--- src/rtl/urv_writeback_nb.sv ---
// urv_writeback_nb: uRV writeback stage with non-blocking loads.
//
// Loads are recorded in a small in-order queue when accepted. Their data is
// extracted and written back whenever memory signals completion. ALU, shifter
// and multiplier results are written back one cycle after acceptance. A load
// return always wins the single register-file write port.
//
// Optional build macro: URV_WB_TIMEOUT_EN enables a watchdog that drops a
// load whose return has not arrived within TIMEOUT_CYCLES cycles.
//
// Handshake: the X stage offers an instruction with x_valid_i. The
// instruction is taken in a cycle where x_valid_i is high, w_stall_i is low
// and w_stall_req_o is low. w_stall_req_o depends only on the offered
// instruction and on the current queue and memory state. It never depends on
// w_stall_i, so the offer may stay in place until it is taken.

module urv_writeback_nb #(
    parameter int XLEN           = 32,
    parameter int DEPTH          = 4,
    parameter int TIMEOUT_CYCLES = 255
) (
    input  logic                     clk_i,
    input  logic                     rst_n_i,
    input  logic                     w_stall_i,
    output logic                     w_stall_req_o,
    input  logic                     x_valid_i,
    input  logic                     x_load_i,
    input  logic                     x_store_i,
    input  logic [2:0]               x_fun_i,
    input  logic [1:0]               x_dm_addr_i,
    input  logic [4:0]               x_rd_i,
    input  logic                     x_rd_write_i,
    input  logic [1:0]               x_rd_source_i,
    input  logic [XLEN-1:0]          x_rd_value_i,
    input  logic [XLEN-1:0]          x_shifter_rd_value_i,
    input  logic [XLEN-1:0]          x_multiply_rd_value_i,
    input  logic [XLEN-1:0]          dm_data_l_i,
    input  logic                     dm_load_done_i,
    input  logic                     dm_store_done_i,
    output logic [XLEN-1:0]          rf_rd_value_o,
    output logic [4:0]               rf_rd_o,
    output logic                     rf_rd_write_o,
    output logic [31:0]              rd_pending_mask_o,
    output logic [$clog2(DEPTH):0]   pending_count_o,
    output logic                     load_timeout_o
);

    localparam int PW = $clog2(DEPTH);
    localparam int CW = PW + 1;

    localparam logic [2:0] LDST_B  = 3'b000;
    localparam logic [2:0] LDST_H  = 3'b001;
    localparam logic [2:0] LDST_L  = 3'b010;
    localparam logic [2:0] LDST_BU = 3'b100;
    localparam logic [2:0] LDST_HU = 3'b101;

    localparam logic [1:0] RD_SOURCE_ALU      = 2'd0;
    localparam logic [1:0] RD_SOURCE_SHIFTER  = 2'd1;
    localparam logic [1:0] RD_SOURCE_MULTIPLY = 2'd2;

    // Outstanding-load queue: one entry holds {rd, fun, addr[1:0]}.
    logic [4:0]       q_rd   [DEPTH];
    logic [2:0]       q_fun  [DEPTH];
    logic [1:0]       q_addr [DEPTH];
    logic [DEPTH-1:0] q_valid;
    logic [PW-1:0]    wr_ptr;
    logic [PW-1:0]    rd_ptr;
    logic [CW-1:0]    q_count;

    logic q_empty;
    logic q_full;
    logic done_pop;
    logic timeout_pop;
    logic pop;
    logic push;
    logic accept;
    logic stall_full;
    logic stall_store;
    logic stall_waw;
    logic stall_port;

    logic [4:0]      head_rd;
    logic [2:0]      head_fun;
    logic [1:0]      head_addr;
    logic [7:0]      ld_byte;
    logic [15:0]     ld_half;
    logic [XLEN-1:0] load_value;
    logic [XLEN-1:0] x_result;

    assign q_empty  = (q_count == '0);
    assign q_full   = (q_count == CW'(DEPTH));
    // A completion with nothing outstanding is stale and is dropped.
    assign done_pop = dm_load_done_i & ~q_empty;
    assign pop      = done_pop | timeout_pop;

    assign stall_full  = x_load_i & q_full & ~pop;
    assign stall_store = x_store_i & ~dm_store_done_i;
    assign stall_waw   = ~x_load_i & x_rd_write_i & rd_pending_mask_o[x_rd_i];
    assign stall_port  = ~x_load_i & x_rd_write_i & done_pop;

    assign w_stall_req_o = x_valid_i & (stall_full | stall_store | stall_waw | stall_port);
    assign accept        = x_valid_i & ~w_stall_i & ~w_stall_req_o;
    assign push          = accept & x_load_i;

    assign head_rd   = q_rd[rd_ptr];
    assign head_fun  = q_fun[rd_ptr];
    assign head_addr = q_addr[rd_ptr];

    assign pending_count_o = q_count;

    // Queue payload storage; validity is tracked separately so no reset is needed here.
    always_ff @(posedge clk_i) begin
        if (push) begin
            q_rd[wr_ptr]   <= x_rd_i;
            q_fun[wr_ptr]  <= x_fun_i;
            q_addr[wr_ptr] <= x_dm_addr_i;
        end
    end

    // Queue pointers, occupancy and per-entry valid bits.
    always_ff @(posedge clk_i or negedge rst_n_i) begin
        if (!rst_n_i) begin
            wr_ptr  <= '0;
            rd_ptr  <= '0;
            q_count <= '0;
            q_valid <= '0;
        end else begin
            // Clear before set: a push and a pop on a full queue share one slot.
            if (pop)
                q_valid[rd_ptr] <= 1'b0;
            if (push)
                q_valid[wr_ptr] <= 1'b1;
            if (pop)
                rd_ptr <= rd_ptr + 1'b1;
            if (push)
                wr_ptr <= wr_ptr + 1'b1;
            case ({push, pop})
                2'b10:   q_count <= q_count + 1'b1;
                2'b01:   q_count <= q_count - 1'b1;
                default: q_count <= q_count;
            endcase
        end
    end

    // Pending-destination mask for decode interlocks; x0 never blocks anything.
    always_comb begin
        rd_pending_mask_o = '0;
        for (int i = 0; i < DEPTH; i++) begin
            if (q_valid[i] && (q_rd[i] != 5'd0))
                rd_pending_mask_o[q_rd[i]] = 1'b1;
        end
    end

    // Sub-word extraction of the returning load, driven by the head entry.
    always_comb begin
        ld_byte    = 8'h00;
        ld_half    = head_addr[1] ? dm_data_l_i[31:16] : dm_data_l_i[15:0];
        load_value = dm_data_l_i;
        case (head_addr)
            2'd0:    ld_byte = dm_data_l_i[7:0];
            2'd1:    ld_byte = dm_data_l_i[15:8];
            2'd2:    ld_byte = dm_data_l_i[23:16];
            default: ld_byte = dm_data_l_i[31:24];
        endcase
        case (head_fun)
            LDST_B:  load_value = {{(XLEN-8){ld_byte[7]}}, ld_byte};
            LDST_BU: load_value = {{(XLEN-8){1'b0}}, ld_byte};
            LDST_H:  load_value = {{(XLEN-16){ld_half[15]}}, ld_half};
            LDST_HU: load_value = {{(XLEN-16){1'b0}}, ld_half};
            LDST_L:  load_value = dm_data_l_i;
            default: load_value = dm_data_l_i;
        endcase
    end

    // Result select for non-load instructions.
    always_comb begin
        x_result = x_rd_value_i;
        case (x_rd_source_i)
            RD_SOURCE_SHIFTER:  x_result = x_shifter_rd_value_i;
            RD_SOURCE_MULTIPLY: x_result = x_multiply_rd_value_i;
            default:            x_result = x_rd_value_i;
        endcase
    end

    // Register-file write port: a load return has priority over the X result.
    // A load return is written even under w_stall_i because memory signals
    // completion only once.
    always_ff @(posedge clk_i or negedge rst_n_i) begin
        if (!rst_n_i) begin
            rf_rd_value_o <= '0;
            rf_rd_o       <= '0;
            rf_rd_write_o <= 1'b0;
        end else if (done_pop) begin
            rf_rd_value_o <= load_value;
            rf_rd_o       <= head_rd;
            rf_rd_write_o <= (head_rd != 5'd0);
        end else if (accept && !x_load_i && x_rd_write_i) begin
            rf_rd_value_o <= x_result;
            rf_rd_o       <= x_rd_i;
            rf_rd_write_o <= 1'b1;
        end else begin
            rf_rd_write_o <= 1'b0;
        end
    end

`ifdef URV_WB_TIMEOUT_EN
    localparam int WD_W = $clog2(TIMEOUT_CYCLES + 1);

    logic [WD_W-1:0] wd_cnt;

    // The head has waited long enough once the counter reaches the limit on this edge.
    assign timeout_pop = ~q_empty & ~done_pop & (wd_cnt == WD_W'(TIMEOUT_CYCLES - 1));

    // Head-wait watchdog; restarts for every new head and idles on an empty queue.
    always_ff @(posedge clk_i or negedge rst_n_i) begin
        if (!rst_n_i) begin
            wd_cnt         <= '0;
            load_timeout_o <= 1'b0;
        end else begin
            load_timeout_o <= timeout_pop;
            if (q_empty || pop)
                wd_cnt <= '0;
            else
                wd_cnt <= wd_cnt + 1'b1;
        end
    end
`else
    assign timeout_pop    = 1'b0;
    assign load_timeout_o = 1'b0;
`endif

endmodule

--- config.mk ---
export PLATFORM = ihp-sg13g2
export DESIGN_NAME = urv_writeback_nb
export DESIGN_NICKNAME = d
export VERILOG_FILES = /design/src/rtl/urv_writeback_nb.sv
export SDC_FILE = /design/constraint.sdc
export NUM_CORES = 1
export LEC_CHECK = 0
export BUFFER_PORTS_ARGS = -buffer_cell sg13g2_buf_4
export CAP_MARGIN = 20
export CORE_UTILIZATION = 50
export DETAILED_ROUTE_END_ITERATION = 16
export PLACE_DENSITY_LB_ADDON = 0.05
export SLEW_MARGIN = 5
export SYNTH_ARGS = -nofsm -noshare
export SYNTH_HDL_FRONTEND = slang
export SYNTH_SLANG_ARGS = --single-unit
--- constraint.sdc ---
create_clock -name clk_i -period 3 [get_ports clk_i]
set_input_delay 0.3 -clock clk_i [delete_from_list [all_inputs] [get_ports clk_i]]
set_output_delay 0.3 -clock clk_i [all_outputs]
set_load 0.02 [all_outputs]
== Word level (Yosys, flattened, before mapping) ==
Memory sizes are Yosys's and may differ from the RTL's.
Cells that the tools add are included.
Word-level totals
  register bits after elaboration: 49
  bits in writable memories: 40
  output and inout port bits: 75
  word-level logic and storage cells: 119
  memories kept: 3
Operators by class
  reductions and logical operators: 23
  equal/unequal tests: 10
  add/subtract/negate cells: 4
  bitwise operators: 26
  $lt $le $gt $ge: 13
  multiplexer cells: 33
Memory list
  q_rd: words 4, bits a word 5, read ports 5, clocked after memory_dff 0, write ports 1, RTL line 62  | logic [4:0] q_rd [DEPTH];
  q_fun: words 4, bits a word 3, read ports 1, clocked after memory_dff 0, write ports 1, RTL line 63  | logic [2:0] q_fun [DEPTH];
  q_addr: words 4, bits a word 2, read ports 1, clocked after memory_dff 0, write ports 1, RTL line 64  | logic [1:0] q_addr [DEPTH];
Operator list (number)
  32-bit 2-to-1 mux: 6
  32-bit one-hot mux with 4 select lines: 1
  32-bit bitwise OR: 3
  32-bit one-hot mux with 2 select lines: 1
  5-bit by 6-bit less-than comparator with 1-bit output, second input constant: 5
  5-bit nonzero test: 5
  8-bit one-hot mux with 3 select lines: 1
  1-bit demux with 5-bit select: 4
  5-bit by 1-bit >= comparator with 1-bit output, second input constant: 4
  16-bit 2-to-1 mux: 1
  1-bit logical AND: 12
  1-bit AND: 11
  1-bit 2-to-1 mux: 11
  5-bit 2-to-1 mux: 2
  3-bit equality test, second input constant: 3
  4-bit 2-to-1 mux: 2
  2-bit by 1-bit equality test with 1-bit output, second input constant: 3
  2-bit equality test, second input constant: 3
  3-bit logical NOT: 2
  2-bit by 3-bit less-than comparator with 1-bit output, second input constant: 2
  1-bit NOT: 6
  3-bit one-hot mux with 2 select lines: 1
  1-bit binary-select mux with 5-bit select: 1
  2-bit by 1-bit adder with 2-bit output, second input constant: 2
  other kinds (12): 17

== Depth between registers and ports, before layout ==
Gate-level depths: netlist of the first run.
An unclocked memory read counts as a cell.
  depth in word-level cells: 24
  depth in mapped cells: 13

== Least setup slack after synthesis of the first run ==
No wires, ideal clock.
  path type: register -> register
  from: register q_valid[3]
  to: register rf_rd_o[1]
  stages on the path, launching flop included: 14
  path slack: 1.169 ns
  data arrival time: 1.709 ns
  setup time: 0.122 ns
  cells stage by stage: dfrbpq_1 -> buf_8 -> nor2b_1 -> buf_2 -> nand4_1 -> nand4_1 -> mux4_1 -> nand3_1 -> and4_1 -> o21ai_1 -> buf_8 -> buf_16 -> mux2_1 -> mux2_1
Between the ends
  cells in the longest elaborated chain, start to end: 13
Ends and longest elaborated chain
  start, declared: RTL line 65  | logic [DEPTH-1:0] q_valid;
  start signal, assigned: RTL line 126  | q_valid <= '0;
  start signal, assigned by index: RTL line 130  | q_valid[rd_ptr] <= 1'b0;
  start signal, assigned by index: RTL line 132  | q_valid[wr_ptr] <= 1'b1;
  1-bit logical AND: RTL line 149  | if (q_valid[i] && (q_rd[i] != 5'd0))
  32-bit 2-to-1 mux: RTL line 149
  via rd_pending_mask_o[14]: RTL line 43  | output logic [31:0] rd_pending_mask_o,
  1-bit binary-select mux with 5-bit select: RTL line 98  | assign stall_waw = ~x_load_i & x_rd_write_i & rd_pending_mask_o[x_rd_i];
  1-bit 2-to-1 mux (implied by the code): RTL line 98
  1-bit AND: RTL line 98
  1-bit bitwise OR (2 in a row): RTL line 101  | assign w_stall_req_o = x_valid_i & (stall_full | stall_store | stall_waw | stall_port);
  1-bit AND: RTL line 101
  1-bit NOT: RTL line 102  | assign accept = x_valid_i & ~w_stall_i & ~w_stall_req_o;
  1-bit AND: RTL line 102
  1-bit logical AND (2 in a row): RTL line 197  | end else if (accept && !x_load_i && x_rd_write_i) begin
  2-bit nonzero test (no line)
  end signal, assigned: RTL line 195  | rf_rd_o <= head_rd;
  end signal, assigned: RTL line 199  | rf_rd_o <= x_rd_i;
  end, declared: RTL line 41  | output logic [4:0] rf_rd_o,
The timed path passes the listed nets, and every way through them passes these cells. The select of a mux whose other input is x is not followed.
A chain may end at the register's enable or synchronous reset.

==> results of run 1 <==
[flip-flops by register name (all words and copies together), names as in the netlist]
register / flops
q_addr: 8
q_fun: 12
rf_rd_o: 5
wr_ptr: 2
rf_rd_value_o: 32
q_rd: 20
pending_count_o: 3
rd_ptr: 2
q_valid: 4
rf_rd_write_o: 1
[worst min-delay path by stage]
stage	endpoint	slack [ns]	cells past startpoint
6_report	rf_rd_value_o[5]	0.21	1
3_3_place_gp	q_addr[0][1]	0.31	1
5_1_grt	rf_rd_value_o[1]	0.18	1
2_1_floorplan	wr_ptr[0]	0.29	1
4_1_cts	rf_rd_value_o[1]	0.19	1
3_5_place_dp	q_addr[0][1]	0.31	1
[cell usage in the layout, fill, tap and decap left out, types with 6 or more instances in the layout]
master / synthesis / routed
and2_1: 31 / 31
nor4_1: 40 / 40
inv_1: 27 / 34
nand2b_1: 57 / 57
a21oi_1: 28 / 28
buf_1: 60 / 91
buf_4: 15 / 222
buf_16: 1 / 16
nand4_1: 22 / 22
mux2_1: 104 / 104
o21ai_1: 69 / 69
nor2b_1: 25 / 25
buf_2: 13 / 6
mux4_1: 11 / 11
nor2_1: 34 / 34
nand3_1: 64 / 64
a22oi_1: 28 / 28
tiehi: 1 / 40
dfrbpq_1: 89 / 89
nand2_1: 61 / 61
nor3_1: 51 / 51
a221oi_1: 22 / 22
xnor2_1: 6 / 6
and4_1: 8 / 8
[final cells by class]
type	instances	area (µm²)
clock buffers	17	749
clock inverters	7	38.1
fillers	1405	9310
inverters	28	154
multi-input cells	694	7910
flip-flops and latches	89	4360
tie cells	42	305
repair buffers	319	3940
[critical path: stages (launching register included)]
cell and delay [ns]:
dfrbpq_1 0.23, buf_1 0.15, nand3b_1 0.23, nor4_2 0.16, nor4_2 0.09, mux2_1 0.13, a221oi_1 0.24, a221oi_1 0.20
o21ai_1 0.28, a21oi_1 0.12, nor2_1 0.08, buf_4 0.11
[logic make-up (layout without fill, tap and decap cells)]
family	count (synthesis)	count (layout)	share of synthesized area
muxes	115	115	0.169
xor gates and xnor gates	6	6	0.00639
other	2	42	0.00107
buffers and inverters	133	371	0.0989
and+or+nand+nor	423	423	0.291
AOI/OAI and AO/OA	150	150	0.113
DFF	89	89	0.320
[stage by stage]
stage / instance area, µm² / power, mW
global placement: 16600 / 5.68
detailed placement: 16600 / 5.71
CTS: 17400 / 6.90
finish: 17400 / 6.92
global route: 17400 / 7.27
floorplan: 13900 / 4.82
[where the power goes]
part           total [mW]  internal [mW]  switching, mW
sequential           2.75           2.40          0.357
combinational        2.99           1.39           1.60
clock                1.18          0.804          0.370
[layer usage]
layer / track usage / vias up / part of all wire
Metal4: 0.00365 / 4 / 0.052
Metal3: 0.201 / 269 / 0.46
Metal2: 0.295 / 3607 / 0.49
Metal1: - / 3895 / -
Metal5: 0 / - / 0.00050
[what timing repair did]
item	CTS	global route
setup buffers	0	5
gates resized for setup	0	0
setup endpoints to repair	0	1
==> impl_results.md, run 1 <==
* Die X at 200 µm
* Setup_tns at 0 ns
* Largest net degree at the start of global routing at 17
* Max-slew headroom at 0.778
* DR DRC count at 0
* CP Capture Type: output port
* Yosys warnings at 1
* Peak VDD IR at 4.83 mV
* Initial DRC count at 663
* Number of global-route vias before repair at 7,691
* Worst setup path startpoint: q_rd[3][3]
* Layout cell share with drive strength beyond 1 at 0.217
* Worst path required time at 2.70 ns
* Worst-skew pair later-pin latency at 0.30 ns
* Placement Setup Slack at 0.258 ns
* Hold Path Class: input pin to asynchronous set/reset pin
* Antenna Cells at 0
* Largest cells by area after synthesis: dfrbpq_1 (32%), mux2_1 (14%), o21ai_1 (4.6%), nand3_1 (4.3%), nand2b_1 (3.8%)
* Fmax at 0.381 GHz
* RR Endpoint: rf_rd_value_o[26]
* Via count at 7,775
* Clock Path Buffers at 2
* Critical path arrival at 2.32 ns
* First-pass DRT Iterations at 5
* Register area share after synthesis at 0.320
* Share of the synthesized area in the top cell type at 0.320
* Most frequent cells after synthesis: mux2_1 (104), dfrbpq_1 (89), o21ai_1 (69), nand3_1 (64), nand2_1 (61)
* Setup Crit Path Kind: flop to output port
* Yosys top cell by area: dfrbpq_1
* I/O pins at 224
* Tap cells at 0
* Maxcap violations at 0
* Final core occ at 0.652
* Number of buffers created by CTS at 17
* Routed wl Metal4 at 1970 µm
* Setup violators final at 0
* R2R setup slack at 0.50 ns
* PortBufs at 221
* Crit path time final at 2.62 ns
* Final worst setup slack at 0.377 ns
* Layout net count at 1,340
* P_leak at 706 nW
* Most frequent cell after synthesis: mux2_1
* WL Metal2 at 18,500 µm
* Clock net sink count at 89
* Synth Cell Area at 13,600 µm²
* # placed instances at 1,167
* GRT overflow at 0
* Post-Syn Instances at 918
* Final period utilization at 0.874
* Reg-to-Reg Start: q_rd[2][3]
* R2R depth at 12
* Synth Register Bits at 89
* Avg Cell Area, Syn at 14.8 µm²
* Chip height at 200 µm
* Setup clock skew after layout at 0.00451 ns
* Total track usage at 0.123
* Distinct cells, synth at 37
* PD cells at 396 nW/µm²
* Synth Flop Type: dfrbpq_1
* WL Metal3 at 17,600 µm
* Least-Margin Pin Slew at 0.557 ns
* Crit path launch type: flop
* Clock-pin slew on the worst setup and hold paths at 0.03 ns
* Hold slack at 0.208 ns
* Failing checks: fanout limit
* Placeable Area at 26,800 µm²
* Final Hold Vio Count at 0
* Layout area overhead at 28.0%
* Max-fanout violation count at 1
* GPL Wtd Cong at 0.528
* Cts hold-fix bufs at 0
* DRT antenna net count at 0
* Crit path to: w_stall_req_o
* Max Fanout on Critical Path at 8
* Initial antenna violation count at 0
* Starting density of the core at 0.509
* CTS tree: done
* Root Driver: buf_8
* Post-Route WL at 38,000 µm
* Routed len/inst at 31.8 µm
* Die area at 40,000 µm²
* Fin. max-slew vios at 0
* # H-tree levels at 4
* Global-route wire length before repair at 55,400 µm
* Via-to-Cell Ratio at 6.50
* Layout Cells excl Fill at 1,196
* Rows at 43
* RSZ-0062 raised after global routing: no
* Status: complete, but fails checks
* Detailed-placement wirelength estimate at 31,600 µm
No activity file was read; power rests on OpenSTA's default activity.
==> run 2, diff against run 1 <==
--- a/config.mk
+++ b/config.mk
@@ -9,6 +9,7 @@
 export CAP_MARGIN = 20
 export CORE_UTILIZATION = 50
 export DETAILED_ROUTE_END_ITERATION = 16
+export MAX_ROUTING_LAYER = Metal4
 export PLACE_DENSITY_LB_ADDON = 0.05
 export SLEW_MARGIN = 5
 export SYNTH_ARGS = -nofsm -noshare
==> impl_results.md, run 2 (synthesis gave the netlist of run 1 again) <==
* Status: complete, but fails checks
* Failing checks: fanout limit
* Via-to-Cell Ratio at 6.53
* Most frequent cells in the layout: buf_4 (222), mux2_1 (104), buf_1 (91)
* NetSw at 2.32 mW
* RR Endpoint: rf_rd_value_o[26]
* Initial antenna violation count at 0
* Worst path required time at 2.70 ns
* Commonest non-fill, non-tap cell in the layout: buf_4
* Crit path depth at 11
* Reg-to-Reg Start: q_rd[2][3]
* Critical path arrival at 2.30 ns
* Worst-path cell chain: buf_1 -> nand2_2 -> nor4_1 -> nor4_1 -> mux2_1 -> a221oi_1 -> a221oi_1 -> o21ai_1 -> a21oi_1 -> nor2_1 -> buf_4
* PD cells at 396 nW/µm²
* Clock-pin slew on the worst setup and hold paths at 0.03 ns
* CTS-repair resized insts at 0
* CP top delay family: compound AO/OA/AOI/OAI gates
* Via count at 7,810
* Fillers at 1,405
* CP Capture Type: output port
* Maxcap violations at 0
* Setup violators final at 0
* Placement Setup Slack at 0.258 ns
* Least-Margin Pin Slew at 0.553 ns
* Cts hold-fix bufs at 0
* Setup Crit Path Kind: flop to output port
* Routed len/inst at 31.7 µm
* Final period utilization at 0.868
* Max Fanout on Critical Path at 6
* Clock Path Buffers at 2
* DRT antenna net count at 0
* P_leak at 706 nW
* # H-tree levels at 4
* Post-Route WL at 38,000 µm
* Largest register by flop count: rf_rd_value_o
* Crit path launch type: flop
* Sw Ratio at 0.336
* Number of global-route vias before repair at 7,726
* Largest net degree at the start of global routing at 17
* GPL Wtd Cong at 0.662
* Starting density of the core at 0.509
* Max-slew headroom at 0.779
* Initial DRC count at 633
* Final worst setup slack at 0.397 ns
* Number of buffers created by CTS at 17
* I/O pins at 224
* Setup_tns at 0 ns
* Worst setup path startpoint: q_rd[3][4]
* Top Registers: rf_rd_value_o x32, q_rd x20, q_fun x12
* Max-fanout violation count at 1
* Global-route wire length before repair at 55,600 µm
* Gate power share at 0.432
* # placed instances at 1,167
* PortBufs at 221
* Layout cell share with drive strength beyond 1 at 0.217
* Largest stage delay, worst path at 0.28 ns
* Layout Cells excl Fill at 1,196
* Worst-skew pair later-pin latency at 0.30 ns
* Worst Path Buf+Inv at 2
* GRT overflow at 0
* Die area at 40,000 µm²
* Sequential power share at 0.398
* Layout net count at 1,340
* Clock Power Share at 0.170
* Total track usage at 0.170
* Crit path time final at 2.60 ns
* Die X at 200 µm
* Rows at 43
* R2R setup slack at 0.53 ns
* Chip height at 200 µm
* RSZ-0062 raised after global routing: no
* Placeable Area at 26,800 µm²
* Antenna Cells at 0
* Layout area overhead at 28.0%
* Slowest cell on the critical path: o21ai_1
* Clock net sink count at 89
* Detailed-placement wirelength estimate at 31,600 µm
* Fmax at 0.384 GHz
* Hold Path Class: input pin to asynchronous set/reset pin
* Root Driver: buf_8
* Setup clock skew after layout at 0.00446 ns
* Peak VDD IR at 4.83 mV
* DR DRC count at 0
* Tap cells at 0
* CTS tree: done
* Fin. max-slew vios at 0
* Final Hold Vio Count at 0
* R2R depth at 12
* Max reg flops at 32
* P_int at 4.59 mW
* First-pass DRT Iterations at 5
* Crit path to: w_stall_req_o
[run 2: cell counts in the layout (fill, tap and decap cells not counted)]
No cell type changed its count.
[run 2: layer usage]
metal   share of wire  vias to the layer above  GRT usage  wire, µm
Metal5              0                        -          -         0
Metal4          0.058                        0    0.00332      2190
Metal3           0.46                      312      0.200     17500
Metal2           0.48                     3601      0.297     18200
Metal1              -                     3897          -         -
[run 2: cell type report]
| class | instances | area (µm²) | share of cell area |
|---|---|---|---|
| Timing Repair Buffer | 319 | 3940 | 0.226 |
| Clock inverter | 7 | 38.1 | 0.00218 |
| Sequential cell | 89 | 4360 | 0.250 |
| Tie cell | 42 | 305 | 0.0175 |
| Inverter | 28 | 154 | 0.00884 |
| Clock buffer | 17 | 749 | 0.0429 |
| Multi-Input combinational cell | 694 | 7910 | 0.453 |
[run 2: repair_timing]
action / in CTS / in global routing
hold endpoints to repair: 0 / 0
endpoints found under the setup margin: 0 / 1
setup buffers: 0 / 5
[run 2: worst min-delay path by stage]
stage / slack (ns) / endpoint / cells after the start / from
finish: 0.21 / rf_rd_value_o[5] / 1 / rst_n_i
global route: 0.18 / rf_rd_value_o[1] / 1 / rst_n_i
CTS: 0.19 / rf_rd_value_o[1] / 1 / rst_n_i
detailed placement: 0.31 / q_addr[0][1] / 1 / q_addr[0][1]
global placement: 0.31 / q_addr[0][1] / 1 / q_addr[0][1]
floorplan: 0.29 / wr_ptr[0] / 1 / wr_ptr[0]
[run 2: through the flow]
stage          hold WS, ns  total power, mW  area [µm²]  utilization
2_1_floorplan        0.289             4.82       13900            -
4_1_cts              0.189             6.90       17400        0.651
5_1_grt              0.179             7.27       17400        0.652
3_5_place_dp         0.311             5.71       16600        0.621
6_report             0.209             6.91       17400        0.652
3_3_place_gp         0.309             5.68       16600        0.621
[run 2: power groups by stage]
stage	clock, mW	sequential (mW)	combinational (mW)
CTS	1.19	2.76	2.96
global placement	0	2.76	2.92
global route	1.23	2.81	3.22
finish	1.18	2.75	2.99
floorplan	0	2.71	2.11
detailed placement	0	2.77	2.94
